Note: the PDK is modified. The flow below ran on IHP SG13G2 with a modified .lib file, in which the cells' delays, pin capacitances and power were randomly rescaled. The results are therefore not those of the original IHP SG13G2. The other PDK files (.lef, .gds, wire RC) are unchanged.

$ cat src/rtl/ysyx_25030093_mem_arbiter.sv
// rtl/ysyx_25030093_mem_arbiter.sv - two-master round-robin memory arbiter with response watchdog
module ysyx_25030093_mem_arbiter #(
   parameter int ADDR_W  = 32,
   parameter int DATA_W  = 32,
   parameter int TIMEOUT = 255
) (
   input  logic                clk,
   input  logic                rst,

   input  logic                ifu_req_valid,
   output logic                ifu_req_ready,
   input  logic [ADDR_W-1:0]   ifu_addr,
   output logic                ifu_rsp_valid,
   input  logic                ifu_rsp_ready,
   output logic [DATA_W-1:0]   ifu_rdata,
   output logic                ifu_rsp_err,

   input  logic                lsu_req_valid,
   output logic                lsu_req_ready,
   input  logic [ADDR_W-1:0]   lsu_addr,
   input  logic                lsu_wen,
   input  logic [DATA_W-1:0]   lsu_wdata,
   input  logic [DATA_W/8-1:0] lsu_wmask,
   output logic                lsu_rsp_valid,
   input  logic                lsu_rsp_ready,
   output logic [DATA_W-1:0]   lsu_rdata,
   output logic                lsu_rsp_err,

   output logic                mem_req_valid,
   input  logic                mem_req_ready,
   output logic [ADDR_W-1:0]   mem_addr,
   output logic                mem_wen,
   output logic [DATA_W-1:0]   mem_wdata,
   output logic [DATA_W/8-1:0] mem_wmask,
   input  logic                mem_rsp_valid,
   output logic                mem_rsp_ready,
   input  logic [DATA_W-1:0]   mem_rdata,
   input  logic                mem_rsp_err
);

   localparam int MASK_W = DATA_W / 8;
   localparam int CNT_W  = (TIMEOUT > 0) ? $clog2(TIMEOUT + 1) : 1;
   localparam logic [CNT_W-1:0] CNT_MAX = CNT_W'(TIMEOUT);
   localparam logic WDOG_EN = (TIMEOUT != 0);

   typedef enum logic [1:0] {
      S_IDLE = 2'd0,
      S_REQ  = 2'd1,
      S_WAIT = 2'd2,
      S_RSP  = 2'd3
   } state_t;

   // owner / last_grant encoding: 0 = IFU, 1 = LSU
   state_t              state_q, state_d;
   logic                owner_q, owner_d;
   logic                last_grant_q, last_grant_d;
   logic [ADDR_W-1:0]   addr_q, addr_d;
   logic                wen_q, wen_d;
   logic [DATA_W-1:0]   wdata_q, wdata_d;
   logic [MASK_W-1:0]   wmask_q, wmask_d;
   logic [DATA_W-1:0]   rdata_q, rdata_d;
   logic                err_q, err_d;
   logic [CNT_W-1:0]    cnt_q, cnt_d;

   logic                grant_ifu;
   logic                grant_lsu;
   logic                owner_rsp_ready;

   // Grant decode in IDLE: a lone requester wins, a tie goes to the master not served last
   always_comb begin
      grant_ifu = 1'b0;
      grant_lsu = 1'b0;
      if (state_q == S_IDLE) begin
         if (lsu_req_valid && (!ifu_req_valid || !last_grant_q)) begin
            grant_lsu = 1'b1;
         end else if (ifu_req_valid) begin
            grant_ifu = 1'b1;
         end
      end
   end

   assign owner_rsp_ready = owner_q ? lsu_rsp_ready : ifu_rsp_ready;

   // Next-state logic: latch request, forward it, wait for memory (or the watchdog), hand back
   always_comb begin
      state_d      = state_q;
      owner_d      = owner_q;
      last_grant_d = last_grant_q;
      addr_d       = addr_q;
      wen_d        = wen_q;
      wdata_d      = wdata_q;
      wmask_d      = wmask_q;
      rdata_d      = rdata_q;
      err_d        = err_q;
      cnt_d        = cnt_q;
      unique case (state_q)
         S_IDLE: begin
            if (grant_lsu) begin
               owner_d = 1'b1;
               addr_d  = lsu_addr;
               wen_d   = lsu_wen;
               wdata_d = lsu_wdata;
               wmask_d = lsu_wmask;
               state_d = S_REQ;
            end else if (grant_ifu) begin
               // fetches are plain reads, so the write side is zeroed rather than left stale
               owner_d = 1'b0;
               addr_d  = ifu_addr;
               wen_d   = 1'b0;
               wdata_d = '0;
               wmask_d = '0;
               state_d = S_REQ;
            end
         end
         S_REQ: begin
            if (mem_req_ready) begin
               cnt_d   = '0;
               state_d = S_WAIT;
            end
         end
         S_WAIT: begin
            if (mem_rsp_valid) begin
               rdata_d = mem_rdata;
               err_d   = mem_rsp_err;
               state_d = S_RSP;
            end else if (WDOG_EN && (cnt_q == CNT_MAX)) begin
               rdata_d = '0;
               err_d   = 1'b1;
               state_d = S_RSP;
            end else begin
               cnt_d = cnt_q + CNT_W'(1);
            end
         end
         S_RSP: begin
            if (owner_rsp_ready) begin
               last_grant_d = owner_q;
               state_d      = S_IDLE;
            end
         end
         default: state_d = S_IDLE;
      endcase
   end

   // State and latch registers; reset also drops any transaction in flight
   always_ff @(posedge clk) begin
      if (rst) begin
         state_q      <= S_IDLE;
         owner_q      <= 1'b0;
         last_grant_q <= 1'b0;
         addr_q       <= '0;
         wen_q        <= 1'b0;
         wdata_q      <= '0;
         wmask_q      <= '0;
         rdata_q      <= '0;
         err_q        <= 1'b0;
         cnt_q        <= '0;
      end else begin
         state_q      <= state_d;
         owner_q      <= owner_d;
         last_grant_q <= last_grant_d;
         addr_q       <= addr_d;
         wen_q        <= wen_d;
         wdata_q      <= wdata_d;
         wmask_q      <= wmask_d;
         rdata_q      <= rdata_d;
         err_q        <= err_d;
         cnt_q        <= cnt_d;
      end
   end

   assign ifu_req_ready = grant_ifu;
   assign lsu_req_ready = grant_lsu;

   assign mem_req_valid = (state_q == S_REQ);
   assign mem_addr      = addr_q;
   assign mem_wen       = wen_q;
   assign mem_wdata     = wdata_q;
   assign mem_wmask     = wmask_q;
   assign mem_rsp_ready = (state_q == S_WAIT);

   // Response data is steered to the owner only, so the other master never sees a stale word
   assign ifu_rsp_valid = (state_q == S_RSP) && !owner_q;
   assign lsu_rsp_valid = (state_q == S_RSP) &&  owner_q;
   assign ifu_rdata     = owner_q ? '0 : rdata_q;
   assign lsu_rdata     = owner_q ? rdata_q : '0;
   assign ifu_rsp_err   = !owner_q && err_q;
   assign lsu_rsp_err   =  owner_q && err_q;

endmodule

$ cat config.mk
export PLATFORM = ihp-sg13g2
export DESIGN_NAME = ysyx_25030093_mem_arbiter
export DESIGN_NICKNAME = d
export VERILOG_FILES = /design/src/rtl/ysyx_25030093_mem_arbiter.sv
export SDC_FILE = /design/constraint.sdc
export NUM_CORES = 1
export LEC_CHECK = 0
export BUFFER_PORTS_ARGS = -buffer_cell sg13g2_buf_2
export CELL_PAD_IN_SITES_DETAIL_PLACEMENT = 2
export CELL_PAD_IN_SITES_GLOBAL_PLACEMENT = 2
export CORE_MARGIN = 35
export CORE_UTILIZATION = 30
export DETAILED_ROUTE_END_ITERATION = 10
export GPL_TIMING_DRIVEN = 0
export LIB_FILES = /design/modified/sg13g2_stdcell_typ_1p20V_25C.lib
export PLACE_DENSITY_LB_ADDON = 0.2
export SKIP_CTS_REPAIR_TIMING = 1
export SKIP_LAST_GASP = 1
export SYNTH_ARGS = -nofsm -noshare
export SYNTH_HDL_FRONTEND = slang
export SYNTH_SLANG_ARGS = --single-unit
$ cat constraint.sdc
create_clock -name clk -period 3.95 [get_ports clk]
set_input_delay 0.1975 -clock clk [delete_from_list [all_inputs] [get_ports clk]]
set_output_delay 0.1975 -clock clk [all_outputs]
set_load 0.01 [all_outputs]
$ cat ihp-sg13g2_excerpts/config.mk
# Excerpt of ihp-sg13g2/config.mk
# A value set with ?= is a default, which the design's own settings replace.
export DONT_USE_CELLS += \
sg13g2_lgcp_1 \
sg13g2_sighold \
sg13g2_slgcp_1 \
sg13g2_dfrbp_2
export IO_PLACER_V ?= Metal2
export IO_PLACER_H ?= Metal3
export CORE_MARGIN ?= 17.5
export PLACE_DENSITY ?= 0.65
export MIN_ROUTING_LAYER    ?= Metal2
export MAX_ROUTING_LAYER    ?= Metal5
$ cat ihp-sg13g2_excerpts/tech.lef
# Excerpt of ihp-sg13g2/lef/sg13g2_tech.lef
LAYER Metal2
  TYPE ROUTING ;
  DIRECTION VERTICAL ;
  PITCH 0.48 ;
  WIDTH 0.20 ;
END Metal2
LAYER Metal3
  TYPE ROUTING ;
  DIRECTION HORIZONTAL ;
  PITCH 0.42 ;
  WIDTH 0.20 ;
END Metal3
LAYER Metal4
  TYPE ROUTING ;
  DIRECTION VERTICAL ;
  PITCH 0.48 ;
  WIDTH 0.20 ;
END Metal4
LAYER Metal5
  TYPE ROUTING ;
  DIRECTION HORIZONTAL ;
  PITCH 0.42 ;
  WIDTH 0.20 ;
END Metal5
# Excerpt of ihp-sg13g2/lef/sg13g2_stdcell.lef
SITE CoreSite
  CLASS CORE ;
  SIZE 0.48 BY 3.78 ;
END CoreSite
$ cat ihp-sg13g2_excerpts/setRC.tcl
# Excerpt of ihp-sg13g2/setRC.tcl
# kohm/um and pF/um, for estimates until the routed wires are extracted.
set_layer_rc -layer Metal2 -resistance 2.53519E-03 -capacitance 1.69121E-04
set_layer_rc -layer Metal3 -resistance 1.54329E-03 -capacitance 1.82832E-04
set_layer_rc -layer Metal4 -resistance 6.31424E-04 -capacitance 1.66454E-04
set_layer_rc -layer Metal5 -resistance 6.84051E-04 -capacitance 8.57431E-05
set_wire_rc -signal -resistance 2.07259E-03 -capacitance 1.73072E-04
set_wire_rc -clock -resistance 2.48603E-03 -capacitance 1.44812E-04
$ cat ihp-sg13g2_excerpts/modified/cells.lib
/* modified .lib: these are not the original PDK's values */
/* An excerpt, not the whole library; the values are the modified ones that the flow read. Cells:
   for some kinds of gate, the type with the most instances after synthesis of run 1. It also covers
   part of the worst setup path after layout of run 1. Delay tables are given for some arcs of that
   path, cut to the rows and columns near its slews and loads. The other tables are samples, cut to
   their first index points. Other cells, attributes and tables are omitted. */
/* /design/modified/sg13g2_stdcell_typ_1p20V_25C.lib (modified) */
library (sg13g2_stdcell_typ_1p20V_25C) {
  delay_model : table_lookup;
  capacitive_load_unit (1,pf);
  leakage_power_unit : "1pW";
  time_unit : "1ns";
  voltage_unit : "1V";
  input_threshold_pct_fall : 50;
  input_threshold_pct_rise : 50;
  nom_voltage : 1.2;
  output_threshold_pct_fall : 50;
  output_threshold_pct_rise : 50;
  slew_lower_threshold_pct_fall : 20;
  slew_lower_threshold_pct_rise : 20;
  slew_upper_threshold_pct_fall : 80;
  slew_upper_threshold_pct_rise : 80;
  power_lut_template (POWER_7x7ds1) {
    variable_1 : input_transition_time;
    variable_2 : total_output_net_capacitance;
  }
  lu_table_template (TIMING_DELAY_7x7ds1) {
    variable_1 : input_net_transition;
    variable_2 : total_output_net_capacitance;
  }
  power_lut_template (passive_POWER_7x1ds1) {
    variable_1 : input_transition_time;
  }
  cell (sg13g2_a22oi_1) {
    area : 10.8486;
    cell_leakage_power : 129.144;
    pin (Y) {
      direction : "output";
      function : "!((A1*A2)+(B1*B2))";
      max_capacitance : 0.3;
      timing () {
        related_pin : "A1";
        timing_sense : negative_unate;
        timing_type : combinational;
        cell_rise (TIMING_DELAY_7x7ds1) {
          index_1 ("0.0186, 0.0966");
          index_2 ("0.001, 0.0234");
          values ( \
            "0.0735424, 0.252348", \
            "0.111558, 0.297644" \
          );
        }
      }
    }
    pin (A1) {
      direction : "input";
      capacitance : 0.00422091;
      rise_capacitance : 0.00418958;
      fall_capacitance : 0.00425224;
    }
    pin (A2) {
      direction : "input";
      capacitance : 0.00421014;
      rise_capacitance : 0.00428;
      fall_capacitance : 0.00414029;
    }
    pin (B1) {
      direction : "input";
      capacitance : 0.0041315;
      rise_capacitance : 0.00431807;
      fall_capacitance : 0.00394495;
    }
    pin (B2) {
      direction : "input";
      capacitance : 0.00410093;
      rise_capacitance : 0.00418715;
      fall_capacitance : 0.00401472;
    }
  }
  cell (sg13g2_and2_1) {
    area : 9.072;
    cell_leakage_power : 147.243;
    pin (X) {
      direction : "output";
      function : "(A*B)";
      max_capacitance : 0.3;
      timing () {
        related_pin : "A";
        timing_sense : positive_unate;
        timing_type : combinational;
        cell_rise (TIMING_DELAY_7x7ds1) {
          index_1 ("0.0186, 0.0966, 0.174");
          index_2 ("0.001, 0.0234, 0.039");
          values ( \
            "0.0556899, 0.113469, 0.150179", \
            "0.0827292, 0.141326, 0.177972", \
            "0.100473, 0.159764, 0.1966" \
          );
        }
      }
      internal_power () {
        related_pin : "B";
        rise_power (POWER_7x7ds1) {
          index_1 ("0.0186, 0.0966");
          index_2 ("0.001, 0.0234, 0.039");
          values ( \
            "0.0068338, 0.00718577, 0.00718783", \
            "0.0066182, 0.00693328, 0.00701752" \
          );
        }
      }
    }
    pin (A) {
      direction : "input";
      capacitance : 0.00355958;
      rise_capacitance : 0.00356212;
      fall_capacitance : 0.00355704;
    }
    pin (B) {
      direction : "input";
      capacitance : 0.00355057;
      rise_capacitance : 0.0036253;
      fall_capacitance : 0.00347584;
    }
  }
  cell (sg13g2_buf_1) {
    area : 7.2576;
    cell_leakage_power : 92.6663;
    pin (X) {
      direction : "output";
      function : "A";
      max_capacitance : 0.3;
      timing () {
        related_pin : "A";
        timing_sense : positive_unate;
        timing_type : combinational;
        cell_fall (TIMING_DELAY_7x7ds1) {
          index_1 ("0.0186, 0.0966, 0.174");
          index_2 ("0.039, 0.0648, 0.108");
          values ( \
            "0.181323, 0.254213, 0.376105", \
            "0.224898, 0.297847, 0.419754", \
            "0.252123, 0.325266, 0.447124" \
          );
        }
      }
    }
    pin (A) {
      direction : "input";
      capacitance : 0.00264817;
      rise_capacitance : 0.00268249;
      fall_capacitance : 0.00261384;
    }
  }
  cell (sg13g2_buf_4) {
    area : 14.5152;
    pin (X) {
      direction : "output";
      function : "A";
      max_capacitance : 1.2;
      timing () {
        related_pin : "A";
        timing_sense : positive_unate;
        timing_type : combinational;
        cell_fall (TIMING_DELAY_7x7ds1) {
          index_1 ("0.0186, 0.0966");
          index_2 ("0.001, 0.0936");
          values ( \
            "0.0793046, 0.16084", \
            "0.126803, 0.20962" \
          );
        }
      }
    }
    pin (A) {
      direction : "input";
      capacitance : 0.00433152;
      rise_capacitance : 0.00451526;
      fall_capacitance : 0.00414778;
    }
  }
  cell (sg13g2_dfrbpq_1) {
    area : 48.9888;
    cell_leakage_power : 607.514;
    pin (Q) {
      direction : "output";
      function : "IQ";
      max_capacitance : 0.3;
      timing () {
        related_pin : "CLK";
        timing_sense : non_unate;
        timing_type : rising_edge;
        cell_fall (TIMING_DELAY_7x7ds1) {
          index_1 ("0.0186, 0.0966");
          index_2 ("0.001, 0.0234, 0.039");
          values ( \
            "0.151199, 0.204936, 0.238856", \
            "0.188056, 0.241916, 0.275971" \
          );
        }
      }
    }
    pin (CLK) {
      direction : "input";
      capacitance : 0.0034344;
      rise_capacitance : 0.00368199;
      fall_capacitance : 0.00314555;
      internal_power () {
        rise_power (passive_POWER_7x1ds1) {
          index_1 ("0.0186, 0.0966, 0.174");
          values ( \
            "0.00751182, 0.00724914, 0.00726709" \
          );
        }
      }
    }
    pin (D) {
      direction : "input";
      capacitance : 0.00176033;
      rise_capacitance : 0.00174782;
      fall_capacitance : 0.00177285;
    }
    pin (RESET_B) {
      direction : "input";
      capacitance : 0.00630746;
      rise_capacitance : 0.00631977;
      fall_capacitance : 0.00629719;
    }
    ff (IQ,IQN) {
      clear : "RESET_B'";
      clocked_on : "CLK";
      next_state : "D";
    }
  }
  cell (sg13g2_inv_1) {
    area : 5.4432;
    cell_leakage_power : 55.4428;
    pin (Y) {
      direction : "output";
      function : "!(A)";
      max_capacitance : 0.3;
      timing () {
        related_pin : "A";
        timing_sense : negative_unate;
        timing_type : combinational;
        cell_rise (TIMING_DELAY_7x7ds1) {
          index_1 ("0.0186, 0.0966, 0.174");
          index_2 ("0.001, 0.0234, 0.039");
          values ( \
            "0.0240607, 0.0993294, 0.14992", \
            "0.0466051, 0.149033, 0.20164", \
            "0.0578674, 0.188405, 0.247147" \
          );
        }
      }
    }
    pin (A) {
      direction : "input";
      capacitance : 0.00283878;
      rise_capacitance : 0.00289001;
      fall_capacitance : 0.00278755;
    }
  }
  cell (sg13g2_mux2_1) {
    area : 18.144;
    cell_leakage_power : 204.461;
    pin (X) {
      direction : "output";
      function : "(!S*A0)+(S*A1)";
      max_capacitance : 0.3;
      timing () {
        related_pin : "A0";
        timing_sense : positive_unate;
        timing_type : combinational;
        cell_rise (TIMING_DELAY_7x7ds1) {
          index_1 ("0.0186, 0.0966");
          index_2 ("0.001, 0.0234");
          values ( \
            "0.0855388, 0.162", \
            "0.12399, 0.200812" \
          );
        }
      }
    }
    pin (A0) {
      direction : "input";
      capacitance : 0.00333666;
      rise_capacitance : 0.00338761;
      fall_capacitance : 0.0032857;
    }
    pin (A1) {
      direction : "input";
      capacitance : 0.00346153;
      rise_capacitance : 0.00351228;
      fall_capacitance : 0.00341078;
    }
    pin (S) {
      direction : "input";
      capacitance : 0.00606037;
      rise_capacitance : 0.00611591;
      fall_capacitance : 0.00600484;
    }
  }
  cell (sg13g2_nand3_1) {
    area : 9.072;
    cell_leakage_power : 58.4138;
    pin (Y) {
      direction : "output";
      function : "!(A*B*C)";
      max_capacitance : 0.3;
      timing () {
        related_pin : "A";
        timing_sense : negative_unate;
        timing_type : combinational;
        cell_rise (TIMING_DELAY_7x7ds1) {
          index_1 ("0.0186, 0.0966, 0.174");
          index_2 ("0.001, 0.0234, 0.039");
          values ( \
            "0.0343289, 0.119779, 0.177719", \
            "0.0660542, 0.177373, 0.237176", \
            "0.081797, 0.223141, 0.289835" \
          );
        }
      }
    }
    pin (A) {
      direction : "input";
      capacitance : 0.00311015;
      rise_capacitance : 0.003149;
      fall_capacitance : 0.0030713;
    }
    pin (B) {
      direction : "input";
      capacitance : 0.00325025;
      rise_capacitance : 0.0033641;
      fall_capacitance : 0.0031364;
    }
    pin (C) {
      direction : "input";
      capacitance : 0.0032175;
      rise_capacitance : 0.00334827;
      fall_capacitance : 0.00308674;
    }
  }
  cell (sg13g2_nor2_1) {
    area : 7.2576;
    cell_leakage_power : 109.459;
    pin (Y) {
      direction : "output";
      function : "!(A+B)";
      max_capacitance : 0.3;
      internal_power () {
        related_pin : "B";
        rise_power (POWER_7x7ds1) {
          index_1 ("0.0186, 0.0966");
          index_2 ("0.001, 0.0234");
          values ( \
            "0.00180351, 0.00214083", \
            "0.00173615, 0.00193633" \
          );
        }
      }
    }
    pin (A) {
      direction : "input";
      capacitance : 0.00325353;
      rise_capacitance : 0.00322303;
      fall_capacitance : 0.00328402;
    }
    pin (B) {
      direction : "input";
      capacitance : 0.00312339;
      rise_capacitance : 0.00320226;
      fall_capacitance : 0.00304451;
    }
  }
  cell (sg13g2_nor2b_1) {
    area : 9.072;
    pin (Y) {
      direction : "output";
      function : "!(A+!B_N)";
      max_capacitance : 0.3;
      timing () {
        related_pin : "B_N";
        timing_sense : positive_unate;
        timing_type : combinational;
        cell_rise (TIMING_DELAY_7x7ds1) {
          index_1 ("0.174, 0.3294");
          index_2 ("0.001, 0.0234, 0.039");
          values ( \
            "0.175245, 0.357042, 0.481294", \
            "0.217571, 0.400466, 0.525009" \
          );
        }
      }
    }
    pin (A) {
      direction : "input";
      capacitance : 0.00312812;
      rise_capacitance : 0.0032072;
      fall_capacitance : 0.00304905;
    }
    pin (B_N) {
      direction : "input";
      capacitance : 0.00242455;
      rise_capacitance : 0.00245686;
      fall_capacitance : 0.00239224;
    }
  }
  cell (sg13g2_o21ai_1) {
    area : 9.072;
    cell_leakage_power : 162.099;
    pin (Y) {
      direction : "output";
      function : "!((A1+A2)*B1)";
      max_capacitance : 0.3;
      timing () {
        related_pin : "A2";
        timing_sense : negative_unate;
        timing_type : combinational;
        cell_fall (TIMING_DELAY_7x7ds1) {
          index_1 ("0.3294, 0.6408");
          index_2 ("0.001, 0.0234");
          values ( \
            "0.0821746, 0.22223", \
            "0.0963736, 0.286132" \
          );
        }
      }
    }
    pin (A1) {
      direction : "input";
      capacitance : 0.00418072;
      rise_capacitance : 0.00429558;
      fall_capacitance : 0.00406586;
    }
    pin (A2) {
      direction : "input";
      capacitance : 0.00414234;
      rise_capacitance : 0.00437415;
      fall_capacitance : 0.00391054;
    }
    pin (B1) {
      direction : "input";
      capacitance : 0.00397994;
      rise_capacitance : 0.00409153;
      fall_capacitance : 0.00386835;
    }
  }
  cell (sg13g2_or4_2) {
    area : 16.3296;
    cell_leakage_power : 149.675;
    pin (X) {
      direction : "output";
      function : "(A+B+C+D)";
      max_capacitance : 0.6;
      timing () {
        related_pin : "A";
        timing_sense : positive_unate;
        timing_type : combinational;
        cell_rise (TIMING_DELAY_7x7ds1) {
          index_1 ("0.0186, 0.0966");
          index_2 ("0.001, 0.0468, 0.078");
          values ( \
            "0.0753835, 0.148737, 0.191762", \
            "0.119406, 0.193002, 0.235991" \
          );
        }
      }
    }
    pin (A) {
      direction : "input";
      capacitance : 0.00318422;
      rise_capacitance : 0.00319746;
      fall_capacitance : 0.00317097;
    }
    pin (B) {
      direction : "input";
      capacitance : 0.00309396;
      rise_capacitance : 0.00313378;
      fall_capacitance : 0.00305414;
    }
    pin (C) {
      direction : "input";
      capacitance : 0.00305474;
      rise_capacitance : 0.00311515;
      fall_capacitance : 0.00299433;
    }
    pin (D) {
      direction : "input";
      capacitance : 0.00294879;
      rise_capacitance : 0.00307916;
      fall_capacitance : 0.00281845;
    }
  }
  cell (sg13g2_tiehi) {
    area : 7.2576;
    cell_leakage_power : 65.6147;
    pin (L_HI) {
      direction : "output";
      function : "1";
    }
  }
}
The following results are with the modified .lib, not the original.
Cells and area after synthesis of run 1, for the excerpt's cell types --
Instances and area:
- dfrbpq_1 | count 114, total area 5584.7 µm²
- nor2_1 | count 114, total area 827.4 µm²
- and2_1 | count 67, total area 607.8 µm²
- o21ai_1 | count 45, total area 408.2 µm²
- a22oi_1 | count 41, total area 444.8 µm²
- nor2b_1 | count 35, total area 317.5 µm²
- buf_1 | count 32, total area 232.2 µm²
- nand3_1 | count 10, total area 90.7 µm²
- inv_1 | count 10, total area 54.4 µm²
- mux2_1 | count 2, total area 36.3 µm²
- or4_2 | count 1, total area 16.3 µm²
- buf_4 | count 1, total area 14.5 µm²
- tiehi | count 1, total area 7.3 µm²
- other types (15) | count 119, total area 1337.2 µm²
- all cells | count 592, total area 9979.5 µm²

Slew, load and delay along the final worst setup path of run 1 --
With extracted wires. A load is pins plus wire; the timer also models wire resistance, so a delay can differ from the table's value at that load.
Launch: kind reg2reg, clock arrival at the launching flip-flop 0.5218 ns
Arcs:
- dfrbpq_1 | pins CLK->Q, transitions rise->fall, input wire delay 0.0000 ns, slew at the input 0.0313 ns, load 0.0058 pF, cell delay 0.1688 ns
- buf_4 | pins A->X, transitions fall->fall, input wire delay 0.0001 ns, slew at the input 0.0269 ns, load 0.0114 pF, cell delay 0.0935 ns
- buf_1 | pins A->X, transitions fall->fall, input wire delay 0.0001 ns, slew at the input 0.0303 ns, load 0.0412 pF, cell delay 0.1938 ns
- nor2_1 | pins A->Y, transitions fall->rise, input wire delay 0.0006 ns, slew at the input 0.1678 ns, load 0.0262 pF, cell delay 0.3382 ns
- nor2b_1 | pins B_N->Y, transitions rise->rise, input wire delay 0.0003 ns, slew at the input 0.3203 ns, load 0.0038 pF, cell delay 0.2379 ns
- buf_1 | pins A->X, transitions rise->rise, input wire delay 0.0000 ns, slew at the input 0.0870 ns, load 0.0425 pF, cell delay 0.2510 ns
- buf_2 | pins A->X, transitions rise->rise, input wire delay 0.0016 ns, slew at the input 0.2263 ns, load 0.0322 pF, cell delay 0.2284 ns
- buf_1 | pins A->X, transitions rise->rise, input wire delay 0.0002 ns, slew at the input 0.1005 ns, load 0.0662 pF, cell delay 0.3413 ns
- o21ai_1 | pins A2->Y, transitions rise->fall, input wire delay 0.0016 ns, slew at the input 0.3471 ns, load 0.0125 pF, cell delay 0.1564 ns
- nor3_1 | pins B->Y, transitions fall->rise, input wire delay 0.0002 ns, slew at the input 0.1161 ns, load 0.0092 pF, cell delay 0.2424 ns
- dlygate4sd3_1 | pins A->X, transitions rise->rise, input wire delay 0.0002 ns, slew at the input 0.2192 ns, load 0.0058 pF, cell delay 0.5661 ns
At the end point: arrival 3.3446 ns, required time 4.3494 ns, path slack 1.0048 ns

The following results are with the modified .lib, not the original.
==> flow_summary_export.csv, run 1 <==
group,metric,value,unit
global_routing,grt-ovfl-total,0,
timing,finalSetupViolCount,0,
worst_hold_path,min_path_type,"input pin to flop",
clock_network,cts-htree-levels,5,
synth,ys_types,28,
route,avgRoutedWirePerCell,38.9,um
synth,synth_seq_cells,114,
route,wirelength_metal2,27000,um
setup_path,path_cells,"buf_4 -> buf_1 -> nor2_1 -> nor2b_1 -> buf_1 -> buf_2 -> buf_1 -> o21ai_1 -> nor3_1 -> dlygate4sd3_1",
die,fp.dieH,252,um
setup_path,end_kind,"flop",
synth,ys_warn_count,1,
die,initial_core_util,30.9,%
global_routing,grt_first_pass_wirelength,52200,um
placement,io_buffer_count,281,
setup_path,crit_top_cell,"buf_1",
setup_path,r2r-start,"state_q[1]",
die,dieArea,0.0637,mm^2
power,power.density,174,mW/mm^2
route,wl_metal4,1310,um
route,metal3_length,19400,um
final_layout,layout-drive-gt1-share,29.9,%
setup_path,worstSetupStartpoint,"state_q[1]",
clock_network,cts_made_buffers,49,
global_routing,grt_util_all_layers,7.50,%
route,num_vias,6732,
route,drt_iter0_drc,279,
timing,max_freq,340,MHz
global_routing,antenna_found_initial,0,
final_layout,antenna_cells,0,
power,irDropWorstVdd,4190,uV
clock_network,clkTransAtPathRegs,0.03,ns
global_routing,first_global_vias,6162,
status,violations,"fanout limit",
final_layout,area_growth_syn_to_layout,75.1,%
timing,tns,0,ns
flow_run,max-cap-violations,0,
final_layout,nets,1355,
clock_network,cts_tree,"done",
placement,hpwl,30800,um
setup_path,endpoint,"mem_addr[28]",
final_layout,final_cell_mix,"buf_2, dlygate4sd3_1, nor2_1, dfrbpq_1, tiehi",
final_layout,final_common_cell,"buf_2",
setup_path,r2r_slack,1.00,ns
timing,slew_headroom,82.0,%
die,row_count,47,
final_layout,stdcell_area,0.0175,mm^2
route,wirelength,47700,um
placement,place_area,0.0137,mm^2
placement,routabilityCongestion,0.597,
setup_path,worstPathArrival,3.34,ns
route,drc,0,
route,firstDrtPassIters,5,
timing,final-hold-violation-count,0,
setup_path,cp.depth,10,
synth,synth.avg_cell_area,16.9,um^2
setup_path,critical_path.top_delay_family,"buffers and inverters",
status,status,"complete, but fails checks",
route,route.top_layer_used,"Metal4",
synth,yosysTopAreaCell,"dfrbpq_1",
timing,rsz0062_at_grt,"false",
timing,fin_crit,2.95,ns
timing,worstMarginPinSlew,0.452,ns
global_routing,grt_max_degree,17,
synth,synth_sequential_area_ratio,56.0,%
clock_network,ctsRootBufferMaster,"buf_8",
timing,fin_crit_sh,74.6,%
final_layout,instances_no_fill,1225,
clock_network,clock_sinks,114,
die,core-area,0.0323,mm^2
placement,dp_cells,1028,
timing,finalClockSkew,0.0212,ns
route,drtAntennaViolNets,0,
die,dieWidth,252,um
setup_path,worstSetupPathType,"flop to flop",
synth,yosysTopAreaCellShare,56.0,%
clock_network,clkLatencyLatePin,0.54,ns
timing,drv_fanout,1,
clock_network,clk_path_buf_depth,3,
setup_path,cp_max_fo,8,
die,nWellTaps,0,
route,vias_per_cell,5.50,
setup_path,critical-path-max-stage-delay,0.57,ns
setup_path,crit_buf_inv,6,
synth,yosys-top-cells-area,"dfrbpq_1, nor2_1, and2_1, a22oi_1, a21o_1",
power,p_leak,1150,nW
setup_path,cp.required,4.35,ns
synth,netlist_area,0.00998,mm^2
synth,synth_cells,592,
setup_path,r2r_end,"mem_addr[28]",
setup_path,cp_slowest_cell,"dlygate4sd3_1",
die,io_pins,283,
timing,drv_slew,0,
setup_path,startpoint_type,"flop",
setup_path,reg2reg_depth,10,
-- cell usage after synthesis, drive strengths merged --
cell	n
nand3	10
dfrbpq	114
tiehi	1
a221oi	1
and2	67
buf	49
a21o	33
nand4	6
or4	2
nand2b	4
nor2	115
nor2b	35
inv	12
a22oi	41
a21oi	8
and3	5
nor3	34
o21ai	45
mux2	2
nand3b	4
nand2	4
-- tightest hold or removal path: cells and delay by family --
family / cells / cell delay (ns)
buffers and inverters: 1 / 0.10
AOI/OAI and AO/OA: 1 / 0.04
and+or+nand+nor: 1 / 0.10
muxes: 1 / 0.11
-- cell families after synthesis --
family / after synthesis / share of synthesized area (%)
DFF: 114 / 56.0
AOI/OAI and AO/OA: 128 / 13.7
and+or+nand+nor: 286 / 24.4
buffers and inverters: 61 / 5.49
muxes: 2 / 0.364
other: 1 / 0.0727
-- worst min path at each step --
stage	startpoint	end	slack, ns	depth (start not counted)
after floorplan	err_q	err_q	0.32	2
after global placement	err_q	err_q	0.34	2
after detailed placement	err_q	err_q	0.35	2
after CTS	mem_rsp_err	err_q	-0.12	3
after global routing	mem_rsp_valid	cnt_q[6]	0.05	4
final	mem_rsp_valid	cnt_q[6]	0.06	4
-- registers in the layout, summed over array words and instances (netlist names) --
| signal | cells |
|---|---|
| err_q | 1 |
| owner_q | 1 |
| last_grant_q | 1 |
| rdata_q | 32 |
| mem_wen | 1 |
| mem_wdata | 32 |
| cnt_q | 8 |
| state_q | 2 |
| mem_addr | 32 |
| mem_wmask | 4 |
-- routing by layer --
| layer | vias to the layer above | GRT usage (%) |
|---|---|---|
| Metal2 | 3353 | 18.0 |
| Metal3 | 144 | 12.5 |
| Metal4 | 0 | 0 |
| Metal1 | 3235 | - |
| Metal5 | - | 0 |
-- report_power, final --
| part | internal [mW] | switching, mW | total, mW |
|---|---|---|---|
| Sequential | 1.13 | 0.0357 | 1.16 |
| Clock | 0.843 | 0.596 | 1.44 |
| Combinational | 0.165 | 0.269 | 0.434 |
| Total | 2.13 | 0.901 | 3.04 |
-- final cells by class --
cell class	instances	area, um^2
tie	114	827
multi-input combinational	416	3840
fill	2017	14800
clock buffer	63	1630
inverter	12	68.9
buffer	49	479
timing repair buffer	457	5040
sequential	114	5580
-- per-stage QoR --
step	util, %	hold WS [ns]	worst slack (ns)	power (mW)
after global placement	41.3	0.337	2.17	1.47
after floorplan	-	0.317	2.46	1.32
after CTS	47.3	-0.120	1.32	2.90
final	54.1	0.0589	1.00	3.04
after detailed placement	42.3	0.345	1.42	1.49
after global routing	54.1	0.0475	0.910	3.16
No activity file was read; power rests on OpenSTA's default activity.
==> run 2, diff against run 1 <==
--- a/config.mk
+++ b/config.mk
@@ -9,7 +9,7 @@
 export CELL_PAD_IN_SITES_DETAIL_PLACEMENT = 2
 export CELL_PAD_IN_SITES_GLOBAL_PLACEMENT = 2
 export CORE_MARGIN = 35
-export CORE_UTILIZATION = 30
+export CORE_UTILIZATION = 29
 export DETAILED_ROUTE_END_ITERATION = 10
 export GPL_TIMING_DRIVEN = 0
 export LIB_FILES = /design/modified/sg13g2_stdcell_typ_1p20V_25C.lib
==> constraint.sdc (replaced) <==
create_clock -name clk -period 2.8 [get_ports clk]
set_input_delay 0.14 -clock clk [delete_from_list [all_inputs] [get_ports clk]]
set_output_delay 0.14 -clock clk [all_outputs]
set_load 0.01 [all_outputs]
The following results are with the modified .lib, not the original.
==> run 2 against run 1 <==
The run still ends with fanout limit unresolved; final cell count up 0.16%; critical path depth unchanged; register-to-register slack got worse by 0.87 ns; sequential cell count stayed put; largest cell class unchanged.
==> flow_summary_export.csv, run 2 (synthesis gave the netlist of run 1 again) <==
group,metric,value,unit
global_routing,first_global_vias,6353,
status,status,"complete, but fails checks",
timing,slew_headroom,83.5,%
timing,fin_crit,2.67,ns
route,metal3_length,18900,um
global_routing,grt_util_all_layers,7.41,%
final_layout,regArea,0.00558,mm^2
power,p_leak,1230,nW
global_routing,grt_max_degree,17,
setup_path,worstPathArrival,3.06,ns
die,initial_core_util,29.7,%
setup_path,critical-path-max-stage-delay,0.56,ns
flow_run,max-cap-violations,0,
die,dieWidth,256,um
global_routing,antenna_found_initial,0,
timing,fin_ws,0.131,ns
clock_network,clock_sinks,114,
route,drt_iter0_drc,307,
power,irDropWorstVdd,6690,uV
setup_path,crit_top_cell,"buf_1",
timing,max_freq,375,MHz
die,io_pins,283,
placement,routabilityCongestion,0.587,
setup_path,path_cells,"buf_4 -> buf_1 -> nor2_2 -> nor2b_1 -> buf_1 -> buf_2 -> buf_1 -> o21ai_1 -> nor3_1 -> dlygate4sd3_1",
final_layout,multi_input_area,0.00384,mm^2
setup_path,critical_path.top_delay_family,"buffers and inverters",
setup_path,reg2reg_depth,10,
die,nWellTaps,0,
setup_path,cp.required,3.20,ns
clock_network,cts_made_buffers,49,
final_layout,final_cell_mix,"buf_2, dlygate4sd3_1, dfrbpq_1, tiehi, nor2_1",
route,firstDrtPassIters,4,
status,violations,"fanout limit",
route,drc,0,
clock_network,clkTransAtPathRegs,0.04,ns
die,dieArea,0.0653,mm^2
power,power.density,242,mW/mm^2
setup_path,cp.depth,10,
setup_path,worstSetupPathType,"flop to flop",
timing,final-hold-violation-count,0,
route,drtAntennaViolNets,0,
global_routing,grt-ovfl-total,0,
setup_path,r2r_slack,0.13,ns
placement,io_buffer_count,281,
die,row_count,48,
final_layout,final_common_cell,"buf_2",
worst_hold_path,holdPathStages,4,
placement,dp_slack,0.215,ns
route,wl_metal4,843,um
setup_path,crit_buf_inv,6,
setup_path,cp_slowest_cell,"dlygate4sd3_1",
route,wirelength_metal2,25000,um
die,fp.dieH,256,um
clock_network,cts_tree,"done",
route,num_vias,6504,
route,route.top_layer_used,"Metal5",
final_layout,nets,1357,
route,wirelength,44800,um
timing,finalClockSkew,0.0167,ns
final_layout,antenna_cells,0,
placement,hpwl,31000,um
setup_path,end_kind,"flop",
final_layout,nFillCells,2124,
worst_hold_path,min_path_type,"input pin to flop",
timing,fin_crit_sh,95.3,%
clock_network,cts-htree-levels,5,
power,report.power.total,4.24,mW
timing,worstMarginPinSlew,0.414,ns
route,avgRoutedWirePerCell,36.5,um
timing,finalSetupViolCount,0,
timing,drv_fanout,1,
setup_path,startpoint_type,"flop",
global_routing,grt_first_pass_wirelength,52500,um
clock_network,clkLatencyLatePin,0.53,ns
clock_network,ctsRootBufferMaster,"buf_8",
route,vias_per_cell,5.30,
timing,drv_slew,0,
final_layout,layout-drive-gt1-share,29.9,%
setup_path,cp_max_fo,8,
clock_network,clk_path_buf_depth,3,
final_layout,area_growth_syn_to_layout,75.4,%
die,core-area,0.0336,mm^2
==> run 2: changes by cell type in the layout (fill, tap and decap cells not counted) <==
cell	previous run	this run
dlygate4sd3_1	134	136
nor2_1	114	113
nor2_2	1	2
==> run 2: power by group <==
group	switching, mW	internal, mW
clock	0.817	1.19
sequential	0.0463	1.59
combinational	0.367	0.229
total	1.23	3.01
==> run 2: path summary, 6_finish.rpt <==
kind                  from           end
max reg2reg     state_q[1]  mem_addr[27]
min reg2reg          err_q         err_q
max             state_q[1]  mem_addr[27]
min          ifu_req_valid       owner_q
==> run 2: metrics by stage <==
stage / area [um^2] / util [%] / instances / hold slack, ns / setup TNS [ns]
after floorplan: 10800 / - / 705 / 0.293 / 0
after global placement: 13400 / 39.7 / 986 / 0.342 / 0
after detailed placement: 13700 / 40.6 / 1028 / 0.355 / 0
after CTS: 15300 / 45.5 / 1091 / -0.172 / 0
after global routing: 17500 / 52.1 / 1227 / 0.0116 / -0.415
final: 17500 / 52.1 / 1227 / 0.0216 / 0
==> run 2: worst min-delay path, cell delays in order <==
cell and delay (ns):
buf_2 0.09, nand2_1 0.08, a21oi_1 0.13, nor2_1 0.06
==> run 2: area by class of cell <==
cell class                 instances  share of cell area, %
buffer                            49                   2.74
clock buffer                      63                   9.32
inverter                          12                  0.394
multi-input combinational        416                   22.0
sequential                       114                   31.9
tie                              114                   4.72
timing repair buffer             459                   29.0
==> run 2: layer usage <==
metal   vias up  track usage, %
Metal1     3246               -
Metal2     3174            17.6
Metal3       80            12.5
Metal4        4               0
Metal5        -               0
==> run 3, diff against run 2 <==
--- a/config.mk
+++ b/config.mk
@@ -5,6 +5,7 @@
 export SDC_FILE = /design/constraint.sdc
 export NUM_CORES = 1
 export LEC_CHECK = 0
+export ABC_AREA = 1
 export BUFFER_PORTS_ARGS = -buffer_cell sg13g2_buf_2
 export CELL_PAD_IN_SITES_DETAIL_PLACEMENT = 2
 export CELL_PAD_IN_SITES_GLOBAL_PLACEMENT = 2
@@ -13,7 +14,7 @@
 export DETAILED_ROUTE_END_ITERATION = 10
 export GPL_TIMING_DRIVEN = 0
 export LIB_FILES = /design/modified/sg13g2_stdcell_typ_1p20V_25C.lib
-export PLACE_DENSITY_LB_ADDON = 0.2
+export PLACE_DENSITY = 0.93
 export SKIP_CTS_REPAIR_TIMING = 1
 export SKIP_LAST_GASP = 1
 export SYNTH_ARGS = -nofsm -noshare
The following results are with the modified .lib, not the original.
==> run 3 against run 2 <==
The flow still finishes with violations (fanout limit); utilization decreased by 0.89 points; total power grew 29%; non-clock buffer count is 3 higher; critical path depth down 3; register-to-register slack better by 0.20 ns; final cell count grew 8.8%; clock-buffer cell count stayed put; clock skew fell by 0.0093 ns; maximum frequency grew 2.6%; critical path type is now flop to output pin; critical endpoint is now lsu_rdata[14]; largest cell class unchanged; highest routed layer unchanged.
==> flow_summary_export.csv, run 3 <==
group,metric,value,unit
status,status,"complete, but fails checks",
status,violations,"fanout limit",
global_routing,grt_busiest_layer,"Metal2",
clock_network,clkLatencyLatePin,0.52,ns
die,initial_core_util,29.6,%
timing,drv_slew,0,
timing,fin_hold_ws,0.0343,ns
synth,synth_sequential_area_ratio,54.0,%
power,power.density,306,mW/mm^2
setup_path,reg2reg_depth,10,
placement,io_buffer_count,281,
route,wirelength,52500,um
placement,hpwl,34200,um
setup_path,cp.required,2.66,ns
die,row_count,49,
setup_path,worstSetupStartpoint,"owner_q",
worst_hold_path,hold-path-endpoint,"state_q[1]",
route,vias_per_cell,5.44,
synth,synth.avg_cell_area,14.8,um^2
synth,synth_most_common_cell,"nand2_1",
synth,yosysTopAreaCellShare,54.0,%
die,nWellTaps,0,
synth,netlist_area,0.0103,mm^2
timing,finalClockSkew,0.00741,ns
clock_network,clock_sinks,114,
timing,drv_fanout,1,
route,drtAntennaViolNets,0,
timing,fin_crit,2.60,ns
clock_network,cts-htree-levels,5,
flow_run,max-cap-violations,0,
synth,synth_commonest_cells,"nand2_1, dfrbpq_1, inv_1",
route,drt_iter0_drc,459,
clock_network,ctsRootBufferMaster,"buf_8",
die,dieArea,0.0670,mm^2
synth,ys_types,27,
placement,dp_cells,1136,
final_layout,final_cell_mix,"buf_2, dlygate4sd3_1, nand2_1",
setup_path,r2r_slack,0.33,ns
setup_path,worstSetupPathType,"flop to output pin",
setup_path,end_kind,"output pin",
global_routing,metal3_usage,13.1,%
synth,yosys_most_used_dff,"dfrbpq_1",
final_layout,multi_input_area,0.00365,mm^2
die,core-area,0.0349,mm^2
final_layout,final_common_cell,"buf_2",
die,fp.dieH,259,um
clock_network,cts_made_buffers,49,
timing,slew_headroom,84.2,%
global_routing,grt-ovfl-total,0,
final_layout,regArea,0.00558,mm^2
final_layout,nFillCells,2237,
timing,worstMarginPinSlew,0.396,ns
timing,fin_crit_sh,92.9,%
timing,finalSetupViolCount,0,
final_layout,stdcell_area,0.0179,mm^2
global_routing,use_metal2,19.2,%
setup_path,startpoint_type,"flop",
synth,yosys-top-cells-area,"dfrbpq_1, nand2_1, o21ai_1, inv_1, nor2_1",
route,num_vias,7268,
global_routing,antenna_found_initial,1,
clock_network,cts_tree,"done",
final_layout,antenna_cells,0,
synth,yosysTopAreaCell,"dfrbpq_1",
synth,synth_cells,697,
worst_hold_path,holdPathStages,3,
final_layout,instances_no_fill,1335,
worst_hold_path,min_path_type,"input pin to flop",
route,firstDrtPassIters,5,
final_layout,nets,1465,
placement,place_area,0.0140,mm^2
timing,final-hold-violation-count,0,
global_routing,use_metal4,0.219,%
power,irDropWorstVdd,4770,uV
die,io_pins,283,
worst_hold_path,holdCritStartpoint,"rst",
final_layout,area_growth_syn_to_layout,73.0,%
synth,ys_warn_count,1,
timing,rsz0062_at_grt,"false",
synth,synth_seq_cells,114,
power,p_leak,1300,nW
route,drc,0,
die,dieWidth,259,um
clock_network,clkTransAtPathRegs,0.04,ns
setup_path,cp_max_fo,8,
final_layout,layout-drive-gt1-share,28.3,%
setup_path,r2r_end,"mem_addr[26]",
timing,max_freq,384,MHz
placement,routabilityCongestion,0.598,
global_routing,grt_max_degree,17,
timing,tns,0,ns
clock_network,clk_path_buf_depth,3,
global_routing,first_global_vias,6788,
global_routing,grt_first_pass_wirelength,57500,um
setup_path,worstPathArrival,2.46,ns
global_routing,grt_util_all_layers,7.99,%
setup_path,r2r-start,"last_grant_q",
route,avgRoutedWirePerCell,39.3,um
==> run 3: cell types whose count changed after synthesis, moves of 34 or more <==
cell,delta
a22oi_1,-41
inv_1,+104
nand2_1,+120
nor2_1,-40
nor2b_1,-34
o21ai_1,+34
==> run 3: area by class of cell <==
class | count | share of cell area (%)
plain buffers | 49 | 2.52
multi-input cells | 416 | 20.4
inverters | 117 | 3.65
clock buffers | 63 | 9.12
tie cells | 114 | 4.62
repair buffers | 462 | 28.5
flip-flops and latches | 114 | 31.2
==> run 3: where the power goes <==
group / total, mW / internal (mW) / switching (mW)
clock: 2.02 / 1.19 / 0.829
sequential: 1.91 / 1.78 / 0.131
combinational: 1.55 / 0.489 / 1.06
==> run 3: per-stage QoR <==
step	setup WS, ns	power, mW	util [%]
2_1_floorplan	1.45	2.54	-
3_3_place_gp	1.21	3.04	39.2
3_5_place_dp	0.720	3.17	40.2
4_1_cts	0.271	5.19	44.8
5_1_grt	0.0318	5.75	51.2
6_report	0.198	5.48	51.2
==> run 3: worst max-delay path by stage <==
stage	slack (ns)	depth (start not counted)	to
2_1_floorplan	1.45	7	rdata_q[10]
3_3_place_gp	1.21	6	mem_addr[22]
3_5_place_dp	0.72	8	mem_addr[22]
4_1_cts	0.27	7	lsu_rdata[13]
5_1_grt	0.03	7	lsu_rdata[17]
6_report	0.20	7	lsu_rdata[14]
==> run 3: kinds of logic (layout without fill, tap and decap cells) <==
logic type             after synthesis  after routing  share of synthesized area (%)
DFF                                114            114                           54.0
AOI/OAI and AO/OA                  152            152                           15.1
muxes                                1              1                          0.175
and+or+nand+nor                    263            263                           20.0
other                                1            114                         0.0702
buffers and inverters              166            691                           10.7
==> run 3: layer usage <==
metal	wire length [um]	share of wire (%)
Metal2	29500	56
Metal3	21400	41
Metal5	40	0.076
Metal4	1560	3.0
==> run 3: worst max-delay path: stages, from the launching register on <==
cell and delay, ns:
dfrbpq_1 0.22, buf_1 0.23, buf_1 0.37, inv_1 0.28
buf_1 0.21, buf_1 0.25, nor2_1 0.20, buf_2 0.18
